File: src/rtl/spi_reg_bridge_if.sv
// Register-file side bus of the SPI register bridge: address, strobes and data.
interface spi_reg_bridge_if;
    logic [5:0] address;
    logic       write_en;
    logic [7:0] wr_data;
    logic       read_en;
    logic [7:0] rd_data;

    modport master (
        output address,
        output write_en,
        output wr_data,
        output read_en,
        input  rd_data
    );

    modport slave (
        input  address,
        input  write_en,
        input  wr_data,
        input  read_en,
        output rd_data
    );
endinterface

File: src/rtl/spi_reg_bridge.sv
// SPI (mode 0) slave to register-file bridge. A frame is two bytes:
// {rw, rsvd, addr[5:0]} followed by write data (write) or read data
// shifted out on MISO (read). All SPI pins are oversampled by the system clock.
module spi_reg_bridge #(
    parameter int SYNC_STAGES = 2
) (
    input  logic               clock,
    input  logic               reset_n,
    input  logic               spi_clk,
    input  logic               spi_cs_n,
    input  logic               spi_mosi,
    output logic               spi_miso,
    output logic               busy,
    output logic               frame_error,
    spi_reg_bridge_if.master   reg_bus
);

    typedef enum logic [2:0] {
        IDLE   = 3'd0,
        CMD    = 3'd1,
        RD_REQ = 3'd2,
        RD_CAP = 3'd3,
        DATA   = 3'd4,
        WR     = 3'd5,
        DONE   = 3'd6
    } state_t;

    logic [SYNC_STAGES-1:0] sclk_sync_r;
    logic [SYNC_STAGES-1:0] cs_sync_r;
    logic [SYNC_STAGES-1:0] mosi_sync_r;
    logic                   sclk_prev_r;
    logic                   cs_prev_r;

    logic sclk_s;
    logic cs_s;
    logic mosi_s;
    logic sclk_rise_s;
    logic sclk_fall_s;
    logic cs_rise_s;
    logic cs_fall_s;

    state_t     state_r;
    state_t     state_next_s;
    logic [4:0] bit_cnt_r;
    logic [7:0] rx_shift_r;
    logic [7:0] tx_shift_r;
    logic [7:0] rx_next_s;
    logic       tx_window_s;
    logic       rw_r;
    logic [5:0] address_r;
    logic [7:0] wr_data_r;
    logic       write_en_r;
    logic       read_en_r;
    logic       miso_r;
    logic       busy_r;
    logic       frame_error_r;

    assign sclk_s      = sclk_sync_r[SYNC_STAGES-1];
    assign cs_s        = cs_sync_r[SYNC_STAGES-1];
    assign mosi_s      = mosi_sync_r[SYNC_STAGES-1];
    assign sclk_rise_s = sclk_s & ~sclk_prev_r;
    assign sclk_fall_s = ~sclk_s & sclk_prev_r;
    assign cs_rise_s   = cs_s & ~cs_prev_r;
    assign cs_fall_s   = ~cs_s & cs_prev_r;
    assign rx_next_s   = {rx_shift_r[6:0], mosi_s};
    // Byte1 is shifted out on falls after the 8th..15th rising edge.
    assign tx_window_s = (bit_cnt_r >= 5'd8) && (bit_cnt_r <= 5'd15);

    // Synchronize the asynchronous SPI pins and keep last values for edge detection.
    // Reset to 0 so a chip select already low at release is not seen as a frame start.
    always_ff @(posedge clock or negedge reset_n) begin
        if (!reset_n) begin
            sclk_sync_r <= '0;
            cs_sync_r   <= '0;
            mosi_sync_r <= '0;
            sclk_prev_r <= 1'b0;
            cs_prev_r   <= 1'b0;
        end else begin
            sclk_sync_r <= {sclk_sync_r[SYNC_STAGES-2:0], spi_clk};
            cs_sync_r   <= {cs_sync_r[SYNC_STAGES-2:0], spi_cs_n};
            mosi_sync_r <= {mosi_sync_r[SYNC_STAGES-2:0], spi_mosi};
            sclk_prev_r <= sclk_s;
            cs_prev_r   <= cs_s;
        end
    end

    // State register.
    always_ff @(posedge clock or negedge reset_n) begin
        if (!reset_n) begin
            state_r <= IDLE;
        end else begin
            state_r <= state_next_s;
        end
    end

    // Next-state logic; chip select going high aborts any frame.
    always_comb begin
        state_next_s = state_r;
        if ((state_r != IDLE) && cs_s) begin
            state_next_s = IDLE;
        end else begin
            case (state_r)
                IDLE: begin
                    if (cs_fall_s) begin
                        state_next_s = CMD;
                    end else begin
                        state_next_s = IDLE;
                    end
                end
                CMD: begin
                    if (sclk_rise_s && (bit_cnt_r == 5'd7)) begin
                        state_next_s = rx_next_s[7] ? RD_REQ : DATA;
                    end else begin
                        state_next_s = CMD;
                    end
                end
                RD_REQ: state_next_s = RD_CAP;
                RD_CAP: state_next_s = DATA;
                DATA: begin
                    if (sclk_rise_s && (bit_cnt_r == 5'd15)) begin
                        state_next_s = rw_r ? DONE : WR;
                    end else begin
                        state_next_s = DATA;
                    end
                end
                WR:      state_next_s = DONE;
                DONE:    state_next_s = DONE;
                default: state_next_s = IDLE;
            endcase
        end
    end

    // Bit counter and shift registers; cleared whenever no frame is active.
    always_ff @(posedge clock or negedge reset_n) begin
        if (!reset_n) begin
            bit_cnt_r  <= 5'd0;
            rx_shift_r <= 8'h00;
            tx_shift_r <= 8'h00;
        end else if (state_r == IDLE) begin
            bit_cnt_r  <= 5'd0;
            rx_shift_r <= 8'h00;
            tx_shift_r <= 8'h00;
        end else begin
            if (sclk_rise_s && (bit_cnt_r != 5'd16)) begin
                bit_cnt_r <= bit_cnt_r + 5'd1;
            end
            if (sclk_rise_s) begin
                rx_shift_r <= rx_next_s;
            end
            if (state_r == RD_CAP) begin
                tx_shift_r <= reg_bus.rd_data;
            end else if ((state_r == DATA) && sclk_fall_s && tx_window_s) begin
                tx_shift_r <= {tx_shift_r[6:0], 1'b0};
            end
        end
    end

    // Address/rw latch at end of byte0, write data latch at end of byte1; both hold between frames.
    always_ff @(posedge clock or negedge reset_n) begin
        if (!reset_n) begin
            address_r <= 6'd0;
            rw_r      <= 1'b0;
            wr_data_r <= 8'h00;
        end else begin
            if ((state_r == CMD) && ((state_next_s == RD_REQ) || (state_next_s == DATA))) begin
                address_r <= rx_next_s[5:0];
                rw_r      <= rx_next_s[7];
            end
            if ((state_r == DATA) && (state_next_s == WR)) begin
                wr_data_r <= rx_next_s;
            end
        end
    end

    // Registered strobes and status, aligned with the state they belong to.
    always_ff @(posedge clock or negedge reset_n) begin
        if (!reset_n) begin
            write_en_r    <= 1'b0;
            read_en_r     <= 1'b0;
            busy_r        <= 1'b0;
            frame_error_r <= 1'b0;
        end else begin
            write_en_r    <= (state_next_s == WR);
            read_en_r     <= (state_next_s == RD_REQ);
            busy_r        <= (state_next_s != IDLE);
            frame_error_r <= cs_rise_s && (state_r != IDLE) &&
                             (bit_cnt_r >= 5'd1) && (bit_cnt_r <= 5'd15);
        end
    end

    // MISO driver: tx[7] on falls inside the byte1 window, 0 everywhere else.
    always_ff @(posedge clock or negedge reset_n) begin
        if (!reset_n) begin
            miso_r <= 1'b0;
        end else if ((state_r == DATA) && (state_next_s == DATA) && sclk_fall_s) begin
            miso_r <= tx_window_s ? tx_shift_r[7] : 1'b0;
        end else if (state_next_s != DATA) begin
            miso_r <= 1'b0;
        end else begin
            miso_r <= miso_r;
        end
    end

    assign reg_bus.address  = address_r;
    assign reg_bus.write_en = write_en_r;
    assign reg_bus.wr_data  = wr_data_r;
    assign reg_bus.read_en  = read_en_r;
    assign spi_miso         = miso_r;
    assign busy             = busy_r;
    assign frame_error      = frame_error_r;

endmodule

File: src/flat_wrapper.sv
// flat-port wrapper written by rule: the top's interface ports become plain ports
module spi_reg_bridge_flat 
#(
    parameter int SYNC_STAGES = 2
)
  (clock, reset_n, spi_clk, spi_cs_n, spi_mosi, spi_miso, busy, frame_error, reg_bus_address, reg_bus_write_en, reg_bus_wr_data, reg_bus_read_en, reg_bus_rd_data);
  spi_reg_bridge_if reg_bus_i ();
  input  logic clock;
  input  logic reset_n;
  input  logic spi_clk;
  input  logic spi_cs_n;
  input  logic spi_mosi;
  output logic spi_miso;
  output logic busy;
  output logic frame_error;
  output wire logic [$bits(reg_bus_i.address)-1:0] reg_bus_address;
  output wire logic [$bits(reg_bus_i.write_en)-1:0] reg_bus_write_en;
  output wire logic [$bits(reg_bus_i.wr_data)-1:0] reg_bus_wr_data;
  output wire logic [$bits(reg_bus_i.read_en)-1:0] reg_bus_read_en;
  input wire logic [$bits(reg_bus_i.rd_data)-1:0] reg_bus_rd_data;
  assign reg_bus_address = reg_bus_i.address;
  assign reg_bus_write_en = reg_bus_i.write_en;
  assign reg_bus_wr_data = reg_bus_i.wr_data;
  assign reg_bus_read_en = reg_bus_i.read_en;
  assign reg_bus_i.rd_data = reg_bus_rd_data;
  spi_reg_bridge #(.SYNC_STAGES(SYNC_STAGES)) u_core (.clock(clock), .reset_n(reset_n), .spi_clk(spi_clk), .spi_cs_n(spi_cs_n), .spi_mosi(spi_mosi), .spi_miso(spi_miso), .busy(busy), .frame_error(frame_error), .reg_bus(reg_bus_i));
endmodule
File: config.mk
export PLATFORM = asap7
export DESIGN_NAME = spi_reg_bridge_flat
export DESIGN_NICKNAME = d
export VERILOG_FILES = /design/src/rtl/spi_reg_bridge_if.sv /design/src/rtl/spi_reg_bridge.sv /design/src/flat_wrapper.sv
export SDC_FILE = /design/constraint.sdc
export NUM_CORES = 1
export LEC_CHECK = 0
export BUFFER_PORTS_ARGS = -buffer_cell BUFx2_ASAP7_75t_R
export CAP_MARGIN = 20
export CORE_ASPECT_RATIO = 1.2
export CORE_UTILIZATION = 40
export CORNER = TC
export CTS_CLUSTER_SIZE = 12
export DETAILED_ROUTE_END_ITERATION = 12
export GPL_TIMING_DRIVEN = 1
export HOLD_SLACK_MARGIN = 3.0
export PLACE_DENSITY = 0.66
export SLEW_MARGIN = 10
export SYNTH_ARGS = -nofsm -noshare
export SYNTH_HDL_FRONTEND = slang
export SYNTH_SLANG_ARGS = --single-unit
export TNS_END_PERCENT = 30
File: constraint.sdc
# times in ps, capacitances in fF
create_clock -name clock -period 380 [get_ports clock]
set_clock_uncertainty 20 [all_clocks]
set_input_delay 19 -clock clock [delete_from_list [all_inputs] [get_ports clock]]
set_output_delay 19 -clock clock [all_outputs]
set_load 0.5 [all_outputs]
==> results of run 1 <==
[area by class of cell]
cell class                      count  share of cell area
Sequential cell                    51               0.436
Multi-Input combinational cell    128               0.290
Timing Repair Buffer               70               0.116
Tie cell                           51              0.0503
Tap cell                           74              0.0486
Inverter                           42              0.0427
Clock buffer                        6              0.0128
Clock inverter                      2             0.00394
[worst max path at each step]
stage | from | end | slack, ps | depth (start not counted)
after floorplan | u_core.sclk_prev_r | u_core.rw_r | 48 | 8
after global placement | u_core.state_r[1] | u_core.reg_bus.address[1] | 46 | 6
after detailed placement | u_core.bit_cnt_r[0] | u_core.reg_bus.address[1] | 43 | 6
after CTS | u_core.bit_cnt_r[0] | u_core.reg_bus.address[2] | 37 | 6
after global routing | u_core.state_r[1] | u_core.reg_bus.address[1] | 24 | 6
final | u_core.bit_cnt_r[0] | u_core.reg_bus.address[0] | 33 | 6
[per-layer routing]
metal  vias to the layer above  share of wire  global-route usage
M7                           -              0                   0
M4                          24          0.073              0.0210
M3                          97           0.52               0.128
M6                           0              0                   0
M1                         948              -                   -
M2                        1315           0.37               0.120
M5                           0          0.035              0.0223
[cell families (layout without fill, tap and decap cells)]
| kind of cell | count (synthesis) | count (layout) | synth area share |
|---|---|---|---|
| xor gates and xnor gates | 2 | 2 | 0.00909 |
| DFF | 51 | 51 | 0.548 |
| buffers and inverters | 54 | 120 | 0.0867 |
| other | 1 | 51 | 0.00124 |
| and+or+nand+nor | 70 | 70 | 0.180 |
| AOI/OAI and AO/OA | 56 | 56 | 0.175 |
[state kept, by name (all words and copies together) (netlist names)]
| name | count |
|---|---|
| u_core.spi_miso | 1 |
| u_core.rw_r | 1 |
| u_core.reg_bus.address | 6 |
| u_core.state_r | 3 |
| u_core.reg_bus.read_en | 1 |
| u_core.cs_sync_r | 2 |
| u_core.frame_error | 1 |
| u_core.bit_cnt_r | 5 |
| u_core.rx_shift_r | 7 |
| u_core.reg_bus.wr_data | 8 |
| u_core.reg_bus.write_en | 1 |
| u_core.cs_prev_r | 1 |
| u_core.mosi_sync_r | 2 |
| u_core.tx_shift_r | 8 |
| u_core.sclk_sync_r | 2 |
| u_core.sclk_prev_r | 1 |
| u_core.busy | 1 |
[layout by cell type (no fill, tap or decap), drive strengths merged, types with 3 or more instances in the layout]
cell,instances
BUF,76
DFFASRHQN,51
TIEHI,51
INV,44
AO21,18
AND3,17
NAND2,16
OA211,15
NOR2,14
AOI21,8
AOI22,6
AND2,5
OR4,5
OR3,5
OA21,4
OAI21,3
AND4,3
OR2,3
[critical path, delay by kind of cell (launching register included)]
kind	cells	cell delay, ps
DFF	1	92
AOI/OAI and AO/OA	1	26
and+or+nand+nor	5	186
[report_power, final]
group / internal [mW] / leakage (nW) / switching, mW
logic: 0.0542 / 21.4 / 0.0647
registers: 0.135 / 7.86 / 0.0175
clock network: 0.0271 / 0.853 / 0.0518
[metrics by stage]
step	hold WS [ps]	utilization
CTS	10.7	0.521
detailed placement	4.47	0.482
global route	9.98	0.521
floorplan	-22.2	-
finish	1.89	0.521
global placement	4.42	0.482
==> results.sh, run 1 <==
export IMPL_die_area_sq_um=130
export IMPL_layout_setup_ws_ps=33.1
export IMPL_multi_input_area_sq_um=12.9
export IMPL_routed_via_count=2384
export IMPL_final_seq_area_sq_um=19.3
export IMPL_drt_iter0_drc=42
export IMPL_final_area_sq_um=44.4
export IMPL_coreArea_sq_um=85.2
export IMPL_drt_total_wl_um=592
export IMPL_dp_slack_ps=43.1
export IMPL_synth_largest_area_cell="DFFASRHQNx1"
export IMPL_place_congestion=0.525
export IMPL_tightest_slew_ps=237
export IMPL_finalSetupTns_ps=0
export IMPL_cts_num_sinks=51
export IMPL_overflow=0
export IMPL_wl_m2_um=218
export IMPL_crit_path_end_kind="flop"
export IMPL_dr_wl_m4_um=43
export IMPL_final_antenna_net_count=0
export IMPL_fin_crit_sh=0.913
export IMPL_rows=37
export IMPL_synth_top_area_frac=0.548
export IMPL_num_antenna_cells=0
export IMPL_r2r_cells=6
export IMPL_yosysMostFrequentCell="DFFASRHQNx1"
export IMPL_synth_seq_cells=51
export IMPL_hold_buffers=35
export IMPL_synthCells=234
export IMPL_wl_m3_um=308
export IMPL_die_h_um=12.3
export IMPL_avgSynthCellArea_sq_um=0.151
export IMPL_fillers=484
export IMPL_initial_core_util=0.414
export IMPL_run_status="finished clean"
export IMPL_slowest_stage="DFFASRHQNx1"
export IMPL_path_cells="NOR2x1, AND3x1, AND5x1, OR3x2, NOR2x1, AOI22x1"
export IMPL_cpPeakStageDelay_ps=92
export IMPL_htree_levels=2
export IMPL_hold_viol=0
export IMPL_ctsRootBufferMaster="BUFx2"
export IMPL_placed_area_sq_um=41.1
export IMPL_synthArstFlopShare=1.00
export IMPL_drtPass1Iterations=3
export IMPL_synth_warning_count=1
export IMPL_drc=0
export IMPL_track_usage=0.0597
export IMPL_critPathKind="flop to flop"
export IMPL_peakVddDrop_v=0.00214
export IMPL_io_pins=32
export IMPL_crit_fanout=13
export IMPL_syn_to_final_growth_pct=25.7
export IMPL_insertion_delay_ps=61
export IMPL_rsz0062_at_grt="no"
export IMPL_seq_area_frac_synth=0.548
export IMPL_rrSetupSlack_ps=33
export IMPL_fmax_mhz=2880
export IMPL_nNetsFinal=362
export IMPL_cts_setup_buffers=0
export IMPL_dp_final_hpwl_um=413
export IMPL_cts_repair_resized=0
export IMPL_synth_common_cells="DFFASRHQNx1 (51), INVx1 (39), AO21x1 (18)"
export IMPL_pwr_density_cell_nw_per_um2=7890
export IMPL_die_w_um=10.6
export IMPL_grt_max_degree=52
export IMPL_vias_per_cell=5.62
export IMPL_instances_no_fill=424
export IMPL_leakagePower_nw=30.1
export IMPL_wl_per_cell_um=1.40
export IMPL_fin_crit_ps=347
export IMPL_cts_tree="done"
export IMPL_slew_violations=0
export IMPL_maxCapViolations=0
export IMPL_relSlewSlack=0.261
export IMPL_r2r_end="u_core.reg_bus.address[0]"
export IMPL_hold_class="input port to asynchronous set/reset pin"
export IMPL_grt_pass1_vias=2304
export IMPL_startpoint_type="flop"
export IMPL_drive_gt1_frac=0.323
export IMPL_yosysUniqueCellTypes=30
export IMPL_path_clk_slew_ps=46
export IMPL_grt_pass1_wl_mm=1.00
export IMPL_setup_viol=0
export IMPL_crit_required_ps=399
export IMPL_arrival_ps=365
export IMPL_synth_ff_type="DFFASRHQNx1"
export IMPL_r2r_start="u_core.bit_cnt_r[0]"
export IMPL_synth_area_leaders="DFFASRHQNx1 (55%), OA211x2 (5.0%), INVx1 (4.8%), AO21x1 (4.5%), AND3x1 (4.2%)"
export IMPL_placed_cells=381
export IMPL_crit_top_cell="NOR2x1"
export IMPL_syn_area_sq_um=35.3
export IMPL_numPortBuffers=31
export IMPL_cts_inserted_buffers=5
export IMPL_clockBufferDepth=2
export IMPL_total_power_uw=350
Power figures use the tool's default switching activity.
==> inputs of run 2 (changes only) <==
--- a/config.mk
+++ b/config.mk
@@ -15,7 +15,6 @@
 export GPL_TIMING_DRIVEN = 1
 export HOLD_SLACK_MARGIN = 3.0
 export PLACE_DENSITY = 0.66
-export SLEW_MARGIN = 10
 export SYNTH_ARGS = -nofsm -noshare
 export SYNTH_HDL_FRONTEND = slang
 export SYNTH_SLANG_ARGS = --single-unit
==> constraint.sdc (replaced) <==
# times in ps, capacitances in fF
create_clock -name clock -period 380 [get_ports clock]
set_clock_uncertainty 20 [all_clocks]
set_input_delay 76 -clock clock [delete_from_list [all_inputs] [get_ports clock]]
set_output_delay 76 -clock clock [all_outputs]
set_load 0.5 [all_outputs]
==> results.sh, run 2 (synthesized netlist as in run 1, its figures left out) <==
export IMPL_run_status="finished clean"
export IMPL_finalSetupTns_ps=0
export IMPL_numPortBuffers=31
export IMPL_grt_pass1_wl_um=937
export IMPL_p_seq_frac=0.441
export IMPL_layout_setup_ws_ps=32.9
export IMPL_cts_num_sinks=51
export IMPL_slew_violations=0
export IMPL_syn_to_final_growth_pct=20.0
export IMPL_wl_m2_um=211
export IMPL_critPathKind="flop to flop"
export IMPL_grt_pass1_vias=2129
export IMPL_power_frac_clock=0.228
export IMPL_vias_per_cell=5.71
export IMPL_leakagePower_nw=28.2
export IMPL_die_w_um=10.6
export IMPL_io_pins=32
export IMPL_hold_class="input port to flop"
export IMPL_crit_fanout=13
export IMPL_place_congestion=0.525
export IMPL_p_comb_frac=0.331
export IMPL_pwr_density_cell_nw_per_um2=8160
export IMPL_maxCapViolations=0
export IMPL_cts_inserted_buffers=5
export IMPL_die_h_um=12.3
export IMPL_wl_m3_um=286
export IMPL_fin_crit_ps=347
export IMPL_die_area_sq_um=130
export IMPL_setup_viol=0
export IMPL_insertion_delay_ps=61
export IMPL_top_layer_used="M5"
export IMPL_dp_slack_ps=43.1
export IMPL_clockBufferDepth=2
export IMPL_placed_area_sq_um=41.1
export IMPL_overflow=0
export IMPL_final_antenna_net_count=0
export IMPL_instances_no_fill=396
export IMPL_dr_wl_m4_um=44
export IMPL_crit_required_ps=399
export IMPL_drc=0
export IMPL_relSlewSlack=0.280
export IMPL_placed_cells=381
export IMPL_rows=37
export IMPL_cts_tree="done"
export IMPL_cts_setup_buffers=0
export IMPL_num_antenna_cells=0
export IMPL_initial_core_util=0.414
export IMPL_dp_final_hpwl_um=413
export IMPL_crit_path_end_kind="flop"
export IMPL_drt_iter0_drc=31
export IMPL_path_clk_slew_ps=46
export IMPL_track_usage=0.0558
export IMPL_coreArea_sq_um=85.2
export IMPL_startpoint_type="flop"
export IMPL_hold_viol=0
export IMPL_ctsRootBufferMaster="BUFx2"
export IMPL_wl_per_cell_um=1.41
export IMPL_final_area_sq_um=42.3
export IMPL_nNetsFinal=334
export IMPL_arrival_ps=366
export IMPL_fin_crit_sh=0.913
export IMPL_layout_common_cells="DFFASRHQNx1 (51), TIEHIx1 (51), BUFx2 (43)"
export IMPL_p_sw_frac=0.384
export IMPL_drtPass1Iterations=3
export IMPL_p_int_uw=213
export IMPL_drt_total_wl_um=560
export IMPL_htree_levels=2
export IMPL_power_switching_uw=133
export IMPL_final_util=0.497
export IMPL_grt_max_degree=52
export IMPL_fmax_mhz=2880
export IMPL_tightest_slew_ps=230
export IMPL_drive_gt1_frac=0.264
export IMPL_peakVddDrop_v=0.00220
export IMPL_rsz0062_at_grt="no"
export IMPL_routed_via_count=2262
## run 2: stage by stage
step	total power [mW]	hold slack, ps
4_1_cts	0.347	3.01
2_1_floorplan	0.248	26.6
6_report	0.345	21.8
5_1_grt	0.360	16.9
3_5_place_dp	0.270	27.1
3_3_place_gp	0.269	26.6
## run 2: worst paths after layout
path,start,endpoint,slack [ps],cells after the start
max reg2reg,u_core.bit_cnt_r[0],u_core.reg_bus.address[0],33,6
min in group asynchronous,reset_n,u_core.sclk_sync_r[0],29,1
min reg2reg,u_core.sclk_sync_r[0],u_core.sclk_sync_r[1],24,1
max,u_core.bit_cnt_r[0],u_core.reg_bus.address[0],33,6
min,spi_cs_n,u_core.cs_sync_r[0],22,3
max in group asynchronous,reset_n,u_core.reg_bus.read_en,257,1
## run 2: critical path, stage by stage (launching register included)
cell and delay, ps:
DFFASRHQNx1 92, NOR2x1 18, AND3x1 36, AND5x1 44, OR3x2 37, NOR2x1 51
AOI22x1 26
## run 2: repair_timing
action                    4_1_cts  5_1_grt
hold buffers                    3        4
hold endpoints to repair        3        4
resized for setup               0        0
## run 2: final cells by class
class / count / area, sq um
tie cells: 51 / 2.23
fillers: 487 / 42.9
well taps: 74 / 2.16
clock buffers: 6 / 0.569
clock inverters: 2 / 0.175
inverters: 42 / 1.90
multi-input cells: 128 / 12.9
flip-flops and latches: 51 / 19.3
repair buffers: 42 / 3.12
## run 2: power groups by stage
stage               clock, mW  combinational [mW]  sequential [mW]
detailed placement          0               0.113            0.157
finish                 0.0788               0.114            0.152
floorplan                   0              0.0938            0.154
global placement            0               0.112            0.157
CTS                    0.0805               0.114            0.153
global route           0.0852               0.121            0.154
## run 2: routing by layer
| metal | GRT usage | vias up |
|---|---|---|
| M1 | - | 892 |
| M2 | 0.116 | 1256 |
| M3 | 0.115 | 94 |
| M4 | 0.0232 | 20 |
| M5 | 0.0194 | 0 |
| M6 | 0 | 0 |
| M7 | 0 | - |
